`config.mk`:
```
export PLATFORM = ihp-sg13g2
export DESIGN_NAME = flow_div_sched
export DESIGN_NICKNAME = d
export VERILOG_FILES = /design/src/rtl/flow_div_sched.sv
export SDC_FILE = /design/constraint.sdc
export NUM_CORES = 1
export LEC_CHECK = 0
export BUFFER_PORTS_ARGS = -buffer_cell sg13g2_buf_2
export CELL_PAD_IN_SITES_DETAIL_PLACEMENT = 1
export CELL_PAD_IN_SITES_GLOBAL_PLACEMENT = 1
export CORE_MARGIN = 20
export CORE_UTILIZATION = 45
export DETAILED_ROUTE_END_ITERATION = 10
export PLACE_DENSITY = 0.89
export SYNTH_ARGS = -nofsm -noshare
export SYNTH_HDL_FRONTEND = slang
export SYNTH_SLANG_ARGS = --single-unit
```
`constraint.sdc`:
```
create_clock -name clk -period 1.9 [get_ports clk]
set_input_delay 0.38 -clock clk [delete_from_list [all_inputs] [get_ports clk]]
set_output_delay 0.38 -clock clk [all_outputs]
set_load 0.03 [all_outputs]
```
`src/rtl/flow_div_sched.sv`:
```
// flow_div_sched: round-robin sharing of one fixed-latency divider with tag-matched result return
module flow_div_sched #(
  parameter int NUM_REQ = 4,
  parameter int DIV_LATENCY = 36,
  parameter int DW = 32,
  parameter int ID_W = 10
) (
  input  logic                   clk,
  input  logic                   rst,
  input  logic [NUM_REQ-1:0]     cfg_en_mask_in,
  input  logic [NUM_REQ-1:0]     req_vld_in,
  output logic [NUM_REQ-1:0]     req_rdy_out,
  input  logic [NUM_REQ*DW-1:0]  req_dividend_in,
  input  logic [NUM_REQ*DW-1:0]  req_divisor_in,
  input  logic [NUM_REQ*ID_W-1:0] req_id_in,
  output logic                   div_vld_out,
  output logic [DW-1:0]          div_dividend_out,
  output logic [DW-1:0]          div_divisor_out,
  input  logic                   div_vld_in,
  input  logic [2*DW-1:0]        div_dout_in,
  output logic                   res_vld_out,
  output logic [2:0]             res_req_out,
  output logic [ID_W-1:0]        res_id_out,
  output logic [2*DW-1:0]        res_data_out,
  output logic                   res_dz_out,
  output logic                   idle_out,
  output logic                   sync_err_out
);
  localparam int TW = ID_W + 5;
  localparam int GW = $clog2(DIV_LATENCY + 2);
  localparam int CW = $clog2(DIV_LATENCY + 1);
  logic [2:0] ptr, off, gidx, iss_req, t_req;
  logic [3:0] sum;
  logic [2*NUM_REQ-1:0] dbl;
  logic found, fire, iss_dz, t_vld, t_dz, ok;
  logic [ID_W-1:0] iss_id, t_id;
  logic [DIV_LATENCY-1:0][TW-1:0] pipe;
  logic [GW-1:0] guard;
  logic [CW-1:0] cnt;
  always_comb begin
    dbl = {req_vld_in & cfg_en_mask_in, req_vld_in & cfg_en_mask_in} >> ptr;
    found = 1'b0;
    off = '0;
    for (int k = NUM_REQ - 1; k >= 0; k--) if (dbl[k]) begin found = 1'b1; off = 3'(k); end
  end
  assign sum = {1'b0, ptr} + {1'b0, off};
  assign gidx = (sum >= 4'(NUM_REQ)) ? 3'(sum - 4'(NUM_REQ)) : sum[2:0];
  assign fire = found & ~rst;
  assign req_rdy_out = fire ? NUM_REQ'(1) << gidx : '0;
  assign {t_vld, t_req, t_id, t_dz} = pipe[DIV_LATENCY-1];
  assign ok = t_vld & div_vld_in;
  assign idle_out = (cnt == '0) & ~fire;
  always_ff @(posedge clk) begin
    if (rst) begin
      ptr <= '0;
      div_vld_out <= 1'b0;
      div_dividend_out <= '0;
      div_divisor_out <= '0;
      iss_req <= '0;
      iss_id <= '0;
      iss_dz <= 1'b0;
      pipe <= '0;
      res_vld_out <= 1'b0;
      res_req_out <= '0;
      res_id_out <= '0;
      res_data_out <= '0;
      res_dz_out <= 1'b0;
      sync_err_out <= 1'b0;
      cnt <= '0;
      guard <= GW'(DIV_LATENCY + 1);
    end else begin
      div_vld_out <= found;
      if (found) begin
        ptr <= (gidx == 3'(NUM_REQ - 1)) ? '0 : gidx + 3'd1;
        div_dividend_out <= req_dividend_in[gidx*DW +: DW];
        div_divisor_out <= req_divisor_in[gidx*DW +: DW];
        iss_req <= gidx;
        iss_id <= req_id_in[gidx*ID_W +: ID_W];
        iss_dz <= req_divisor_in[gidx*DW +: DW] == '0;
      end
      pipe <= {pipe[DIV_LATENCY-2:0], div_vld_out, iss_req, iss_id, iss_dz};
      res_vld_out <= ok;
      res_req_out <= ok ? t_req : '0;
      res_id_out <= ok ? t_id : '0;
      res_dz_out <= ok & t_dz;
      res_data_out <= ok ? (t_dz ? '1 : div_dout_in) : '0;
      sync_err_out <= sync_err_out | (t_vld & ~div_vld_in) | (~t_vld & div_vld_in & (guard == '0));
      guard <= (guard == '0) ? guard : guard - 1'b1;
      cnt <= cnt + CW'(div_vld_out) - CW'(t_vld);
    end
  end
endmodule

```
# ---- Word level (Yosys, flattened, before mapping)
# Index checks and enable logic that the tools add are counted.
# Widths: inputs -> output; s select.
dict set report totals {
  input_bits 371
  regBits 714
  wordCells 96
  output_inout_bits 150
}
dict set report classes {
  n_shift 5
  multipliers 1
  order_cmp 1
  addsub 6
  n_eq_ne 1
  n_bitwise 15
  reduce_logical 4
  n_mux 12
}
# op n
set op_table {}
lappend op_table {{$shiftx 128x9->32} 2}
lappend op_table {{$mux 64} 1}
lappend op_table {{$shiftx 40x8->10} 1}
lappend op_table {{$logic_not 32->1} 1}
lappend op_table {{$mux 3} 5}
lappend op_table {{$logic_not 6->1} 2}
lappend op_table {{$shr 8x3->4} 1}
lappend op_table {{$and 1x1->1} 7}
lappend op_table {{$add 6x1->6} 1}
lappend op_table {{$mul 3x3->6 const B} 1}
lappend op_table {{$sub 6x1->6} 1}
lappend op_table {{$sub 6x1->6 const B} 1}
lappend op_table {{$not 1->1} 5}
lappend op_table {{$add 3x3->4} 1}
lappend op_table {{$and 4x4->4} 1}
lappend op_table {{$ge 4x3->1 const B} 1}
lappend op_table {{$mux 1} 4}
lappend op_table {{$mux 4} 1}
lappend op_table {{$shl 1x3->4 const A} 1}
lappend op_table {{$add 3x1->3 const B} 1}
lappend op_table {{$eq 3x2->1 const B} 1}
lappend op_table {{$sub 3x3->3 const B} 1}
lappend op_table {{$mux 2} 1}
lappend op_table {{$or 1x1->1} 2}
lappend op_table {{$reduce_or 2->1} 1}

# ---- Logic depth before layout (Yosys ltp)
# Gate-level depths: netlist of run 1.
dict set report depth {
  ltp_word 11
  mapped_depth 13
  ltp_nobuf 9
}

# ---- Worst setup path before layout of run 1
# No wires, ideal clock.
dict set report synth_timing {
  path_type {input to output}
  start {in cfg_en_mask_in[3]}
  end {out req_rdy_out[0]}
  path_slack_ns 0.038
  path_stages 10
  t_required_ns 1.520
  path_buffers 6
  arrival_ns 1.482
  cell_sequence {buf_8 and2_1 buf_4 nor2_1 a21o_1 buf_4 buf_4 buf_4 buf_4 and2_1}
}
dict set report synth_via {
  elab_chain_len 11
  elab_cells_between_ends 17
  classes_between {add/sub: 2; order compare: 1; shift: 2; mux: 10; bitwise: 2}
}
# element line
set synth_lines {}
lappend synth_lines {{start: declaration} 10} ;# input logic [NUM_REQ-1:0] cfg_en_mask_in,
lappend synth_lines {{$and 4x4->4 *} 41} ;# dbl = {req_vld_in & cfg_en_mask_in, req_vld_in & cfg_en_mask_in} >> ptr;
lappend synth_lines {{$shr 8x3->4 *} 41}
lappend synth_lines {{$mux 2} 44} ;# for (int k = NUM_REQ - 1; k >= 0; k--) if (dbl[k]) begin found = 1'b1; off = 3'(k); end
lappend synth_lines {{$mux 3 (3 in series)} 44}
lappend synth_lines {{$add 3x3->4} 46} ;# assign sum = {1'b0, ptr} + {1'b0, off};
lappend synth_lines {{$ge 4x3->1 / $sub 3x3->3 (equally long branches)} 47} ;# assign gidx = (sum >= 4'(NUM_REQ)) ? 3'(sum - 4'(NUM_REQ)) : sum[2:0];
lappend synth_lines {{$mux 3} 47}
lappend synth_lines {{$shl 1x3->4} 49} ;# assign req_rdy_out = fire ? NUM_REQ'(1) << gidx : '0;
lappend synth_lines {{$mux 4 *} 49}
lappend synth_lines {{end: declaration} 12} ;# output logic [NUM_REQ-1:0] req_rdy_out,
# Mark *: on every way between the ends. The rest lies on a longest branch, timed or not.

# ---- Worst setup path after layout of run 1
dict set report layout_timing {
  start {reg ptr[0]}
  end {reg iss_dz}
}
dict set report layout_via {
  elab_chain_len 10
  elab_cells_between_ends 15
  classes_between {add/sub: 2; order compare: 1; shift: 2; mux: 9; reduce/logical: 1}
}
# element line
set layout_lines {}
lappend layout_lines {{start: declaration} 32} ;# logic [2:0] ptr, off, gidx, iss_req, t_req;
lappend layout_lines {{start signal: assignment} 74} ;# ptr <= (gidx == 3'(NUM_REQ - 1)) ? '0 : gidx + 3'd1;
lappend layout_lines {{$shr 8x3->4} 41}
lappend layout_lines {{$mux 2} 44}
lappend layout_lines {{$mux 3 (3 in series)} 44}
lappend layout_lines {{$add 3x3->4} 46}
lappend layout_lines {{$ge 4x3->1 / $sub 3x3->3 (equally long branches)} 47}
lappend layout_lines {{$mux 3} 47}
lappend layout_lines {{$shiftx 128x9->32} 79} ;# iss_dz <= req_divisor_in[gidx*DW +: DW] == '0;
lappend layout_lines {{$logic_not 32->1} 79}
lappend layout_lines {{end signal: assignment} 61} ;# iss_dz <= 1'b0;
lappend layout_lines {{end signal: assignment} 79}
lappend layout_lines {{end: declaration} 35} ;# logic found, fire, iss_dz, t_vld, t_dz, ok;
# Parallel ways exist; a longest one is shown, timed or not.
# A chain may end at the register's enable or synchronous reset.

==> impl_results.md, run 1 <==
- Outcome: finished with violations
- Violated checks: max-fanout violations, negative setup slack
- Largest net degree at the start of global routing: 17
- Total length of routed wires: 125 mm
- Multi-input gate area: 11100 um^2
- Initial antenna violation count: 0
- Fraction of final layout cells sized beyond drive strength 1: 21.2%
- R2R Setup Slk: -0.22 ns
- H-tree levels: 4
- Routed Antenna Nets: 0
- Tapcells: 0
- CTS Buf Count: 102
- First-pass GRT wire length: 172 mm
- Area delta synth->final: 36.5%
- Crit path required time: 2.11 ns
- Yosys reg bits: 675
- Cell Pwr Density: 571 nW/um^2
- Most frequent cells in the layout: 675 x tiehi, 673 x dfrbpq_1, 548 x buf_2, 510 x nor2b_1, 247 x buf_1
- Die H: 358 um
- Post-synthesis sequential area ratio: 72.8%
- DP HPWL: 85.0 mm
- Final setup fails: 4
- CTS tree: built
- Die area: 128000 um^2
- Number of stages on the worst setup path: 14
- Starting density of the core: 45.7%
- Crit path launch type: flip-flop
- Metal4 usage in global routing: 1.31%
- Setup TNS: -0.575 ns
- WL per Instance: 35.8 um
- Final cycle utilization of the critical path: 111%
- Clk buf depth: 3
- R2r startpoint: ptr[0]
- Post-cts hold buffer count: 0
- Core Area: 99500 um^2
- Reg area: 33100 um^2
- Final Max Tran Viols: 0
- DP Area: 56100 um^2
- DR DRC count: 0
- CP delay by family, top: compound AO/OA/AOI/OAI gates
- Row count: 83
- Via/cell ratio: 5.76
- Global-route track usage on Metal3: 16.4%
- Yosys warns: 1
- Synth cell types: 32
- CP Cell Sequence: buf_8 -> nand2b_1 -> o21ai_1 -> o21ai_1 -> o21ai_1 -> buf_8 -> buf_8 -> buf_8 -> buf_1 -> a22oi_1 -> and2_1 -> nand4_1 -> or4_1 -> o21ai_1
- Critical Path AT: 2.32 ns
- CP Capture Type: flip-flop
- Root buffer cell: buf_16
- Min-delay worst type: primary input to flip-flop
- Fin. Hold Viols: 0
- Hold WS: 0.227 ns
- Nets: 3855
- Number of global-route vias before repair: 20500
- Cell Area, Synth: 45400 um^2
- CP bufs+invs: 5
- I/O Pins: 521
- Pins over their fanout limit: 1
- Final setup margin: -0.217 ns
- DR pass1 iterations: 4
- Die W: 358 um
- Synth Area per Inst: 22.5 um^2
- Diode count: 0
- Last element of the critical path: iss_dz
- RSZ-0062 raised after global routing: true
- Capturing point of the worst reg2reg path: iss_dz
- Gpl congestion: 0.712
- MaxCap Viol Count: 0
- Max incr delay on CP: 0.24 ns
- Worst-Margin Slew: 0.390 ns
- Via count: 20100
- Worst Path Class, Setup: flip-flop to flip-flop
- Grt peak-use layer: Metal2
- Clock insertion delay at the later pin of the skew report: 0.33 ns
- Syn Inst Count: 2017
- Slowest cell on crit path: or4_1
- Global Route Usage Sum: 11.9%
- Tmin final: 2.12 ns
- Fmax: 472 MHz
- Clock Pin Slew Worst Setup and Hold Paths: 0.03 ns
- Worst Clk Skew: 0.00969 ns
- Pleak: 2390 nW
- Maximum fanout along the worst path: 8
- Initial DRC Count: 1541
- Final instance area: 62000 um^2
- GRT overflow: 0
- Grt Metal2 use: 31.6%
- CP startpoint: ptr[0]
- CTS sink count: 675
- Worst reg-to-reg path cell count: 14
- Relative slew slack: 84.5%
- Port-buffer cells: 519
- FILL cells: 5969
- Maximum vdd drop: 13400 uV
- Most common cell after layout, fill and taps aside: tiehi
layer usage:
metal / vias up / wire length, um
Metal2: 9444 / 67200
Metal4: 37 / 10400
Metal3: 1118 / 47200
Metal1: 9520 / -
Metal5: - / 413
state kept, by name (all words and copies together) (netlist names), 2 cells and up:
name,flops
iss_req,2
res_req_out,2
res_id_out,10
div_divisor_out,32
res_data_out,64
pipe,504
cnt,6
guard,6
iss_id,10
ptr,2
div_dividend_out,32
per-stage QoR:
stage          setup slack [ns]  total power [W]  cells  util, %
3_3_place_gp             -0.105           0.0219   3349     56.3
3_5_place_dp             -0.309           0.0220   3349     56.3
2_1_floorplan            0.0378           0.0210   2691        -
6_report                 -0.217           0.0354   3494     62.3
4_1_cts                  -0.136           0.0352   3484     61.8
5_1_grt                  -0.296           0.0362   3494     62.3
Yosys cell counts:
master	n	area [um^2]
and2_1	42	381
and3_1	4	50.8
nand2_1	24	174
nand2b_1	8	72.6
o21ai_1	67	608
a21oi_1	93	844
nor2b_1	511	4640
buf_1	115	835
a221oi_1	60	871
or4_1	7	102
buf_8	6	142
dfrbpq_1	675	33100
tiehi	1	7.26
nor3_1	10	90.7
nand3b_1	4	50.8
a22oi_1	87	944
xor2_1	2	29.0
nor2_1	202	1470
xnor2_1	6	87.1
a21oi_2	1	14.5
nand3_1	24	218
buf_4	18	261
buf_2	13	118
a21o_1	5	63.5
or3_1	2	25.4
inv_1	10	54.4
nor4_1	4	43.5
tielo	1	7.26
and4_1	1	14.5
mux2_1	2	36.3
nand2_2	1	10.9
nand4_1	11	120
worst min-delay path: cells and delay by family:
family	cells	cell delay (ns)
buffers and inverters	1	0.06
and+or+nand+nor	2	0.08
layout make-up:
type	count	area share, %
Timing Repair Buffer	841	12.5
Tie cell	676	7.91
Multi-Input combinational cell	1178	17.8
Sequential cell	675	53.3
Inverter	10	0.0936
Clock buffer	114	8.34
worst min-delay path by stage:
| stage | from | endpoint | slack (ns) | cells after the start |
|---|---|---|---|---|
| after global placement | pipe[530] | res_id_out[4] | 0.25 | 1 |
| final | div_dout_in[43] | res_data_out[43] | 0.23 | 3 |
| after global routing | div_dout_in[41] | res_data_out[41] | 0.18 | 3 |
| after CTS | div_dout_in[41] | res_data_out[41] | 0.17 | 3 |
| after floorplan | pipe[526] | res_id_out[0] | 0.24 | 1 |
| after detailed placement | pipe[212] | pipe[227] | 0.25 | 1 |
logic make-up (layout without fill, tap and decap cells):
family                    Yosys count  after routing  synth area share [%]
DFF                               675            675                  72.8
other                               2            676                0.0319
and+or+nand+nor                   855            855                  16.4
xor gates and xnor gates            8              8                 0.256
AOI/OAI and AO/OA                 313            313                  7.36
buffers and inverters             162            965                  3.10
muxes                               2              2                0.0799
where the power goes:
group	internal, W	switching [W]
sequential	0.0196	0.000131
combinational	0.000962	0.00159
clock	0.00870	0.00443
repair_timing:
action                     CTS  global route
setup endpoints to repair   36            55
pin swaps                   11            33
resized for setup           23            76
setup buffers               21            16
No activity file was read; power rests on OpenSTA's default activity.
==> run 2, diff against run 1 <==
- SETUP_SLACK_MARGIN: not set -> 0.5
==> run 2 against run 1 <==
Effect of this change: utilization up 1.6 points; critical path type unchanged; worst hold slack worse by 0.0038 ns; the flow still finishes with violations (max-fanout violations, negative setup slack); routed wire length up 13%; critical path depth down 2; register-to-register slack worse by 0.08 ns.
==> impl_results.md, run 2 (synthesis gave the netlist of run 1 again) <==
- Largest reg by FF count: pipe
- Area delta synth->final: 40.0%
- Clock Pin Slew Worst Setup and Hold Paths: 0.03 ns
- Clk buf depth: 3
- Fin. Hold Viols: 0
- Maximum vdd drop: 31800 uV
- Most common cell after layout, fill and taps aside: tiehi
- Power Internal: 0.0296 W
- RSZ-0062 raised after global routing: true
- Initial DRC Count: 1835
- Max FFs per register: 504
- Clock insertion delay at the later pin of the skew report: 0.36 ns
- Post-cts hold buffer count: 0
- Fin cells: 3534
- Diode count: 0
- Gpl congestion: 0.717
- Switching share of power: 18.1%
- DR pass1 iterations: 5
- R2R Setup Slk: -0.29 ns
- WL per Instance: 40.0 um
- Crit path required time: 2.11 ns
- Combinational fraction of design power: 8.7%
- Worst Path Class, Setup: flip-flop to flip-flop
- Pleak: 2330 nW
- Placed cell count: 3347
- Die H: 358 um
- Tmin final: 2.19 ns
- Via/cell ratio: 6.05
- Maximum fanout along the worst path: 6
- DP HPWL: 83.8 mm
- Die W: 358 um
- DR DRC count: 0
- Sequential Power Share: 54.6%
- Initial antenna violation count: 0
- Starting density of the core: 45.7%
- Pins over their fanout limit: 1
- I/O Pins: 521
- H-tree levels: 4
- Final Max Tran Viols: 0
- Most frequent cells in the layout: 675 x tiehi, 673 x dfrbpq_1, 558 x buf_2, 509 x nor2b_1, 243 x buf_1
- Final cycle utilization of the critical path: 116%
- Worst Clk Skew: 0.0264 ns
- Nets: 3895
- MaxCap Viol Count: 0
- Total chip power: 0.0362 W
- Critical Path AT: 2.40 ns
- Cell Pwr Density: 569 nW/um^2
- Min-delay worst type: primary input to flip-flop
- Relative slew slack: 83.3%
- Largest registers: pipe (504), res_data_out (64)
- Number of global-route vias before repair: 20700
- Crit path launch type: flip-flop
- Tapcells: 0
- Core Area: 99500 um^2
- Violated checks: max-fanout violations, negative setup slack
- Port-buffer cells: 519
- Worst-Margin Slew: 0.419 ns
- First-pass GRT wire length: 174 mm
- CTS Buf Count: 102
- CTS sink count: 675
- Routed Antenna Nets: 0
- Largest net degree at the start of global routing: 17
- Root buffer cell: buf_16
- CTS tree: built
- Switching Power: 0.00655 W
- CP Capture Type: flip-flop
- Die area: 128000 um^2
- Global Route Usage Sum: 12.0%
- Clock power frac: 36.7%
- Fmax: 456 MHz
- Final setup margin: -0.295 ns
- Total length of routed wires: 141 mm
- Outcome: finished with violations
- Fraction of final layout cells sized beyond drive strength 1: 23.7%
- Row count: 83
- Via count: 21400
- GRT overflow: 0
- Final setup fails: 10
-- run 2: worst paths after layout --
| path | start | end | cells past startpoint |
|---|---|---|---|
| min reg2reg | pipe[355] | pipe[370] | 1 |
| max reg2reg | ptr[0] | iss_dz | 12 |
| max | ptr[0] | iss_dz | 12 |
| min | div_dout_in[33] | res_data_out[33] | 3 |
-- run 2: what timing repair did --
item / CTS / global route
setup buffers: 31 / 42
pin swaps: 21 / 117
gates resized for setup: 68 / 220
endpoints found under the setup margin: 82 / 108
-- run 2: layer usage --
metal	GRT usage [%]	wire length (um)	vias to the layer above
Metal1	-	-	9597
Metal3	16.4	50000	1530
Metal5	0	345	-
Metal4	1.76	15400	40
Metal2	31.7	75700	10200
-- run 2: critical path, stage by stage (launching register included) --
cell and delay (ns):
dfrbpq_2 0.23, buf_4 0.11, nand3b_1 0.16, buf_1 0.12, buf_1 0.10, buf_1 0.09, and3_1 0.10, or4_1 0.21
a221oi_1 0.21, nand3_1 0.14, or4_1 0.23, or4_1 0.19, o21ai_1 0.14
-- run 2: area by class of cell --
cell class,instances,area [um^2]
fillers,5844,35900
flip-flops and latches,675,33100
multi-input cells,1178,11300
repair buffers,881,9140
clock buffers,114,5170
tie cells,676,4910
inverters,10,59.9
-- run 2: stage by stage --
stage               cell area (um^2)  setup TNS [ns]  util (%)  hold slack, ns  setup WS (ns)
floorplan                      50800               0         -           0.244          0.227
global placement               55900          -0.954      56.2           0.245        -0.0823
detailed placement             55900           -5.93      56.2           0.249         -0.336
CTS                            61800               0      62.0           0.143         0.0352
global route                   63600           -1.46      63.9           0.156         -0.334
finish                         63600          -0.597      63.9           0.223         -0.295
-- run 2: power by group through the flow --
stage               combinational [W]  clock (W)  sequential (W)
CTS                           0.00228     0.0131          0.0197
global route                  0.00329     0.0139          0.0198
floorplan                     0.00109          0          0.0200
finish                        0.00316     0.0133          0.0198
global placement              0.00201          0          0.0199
detailed placement            0.00210          0          0.0199
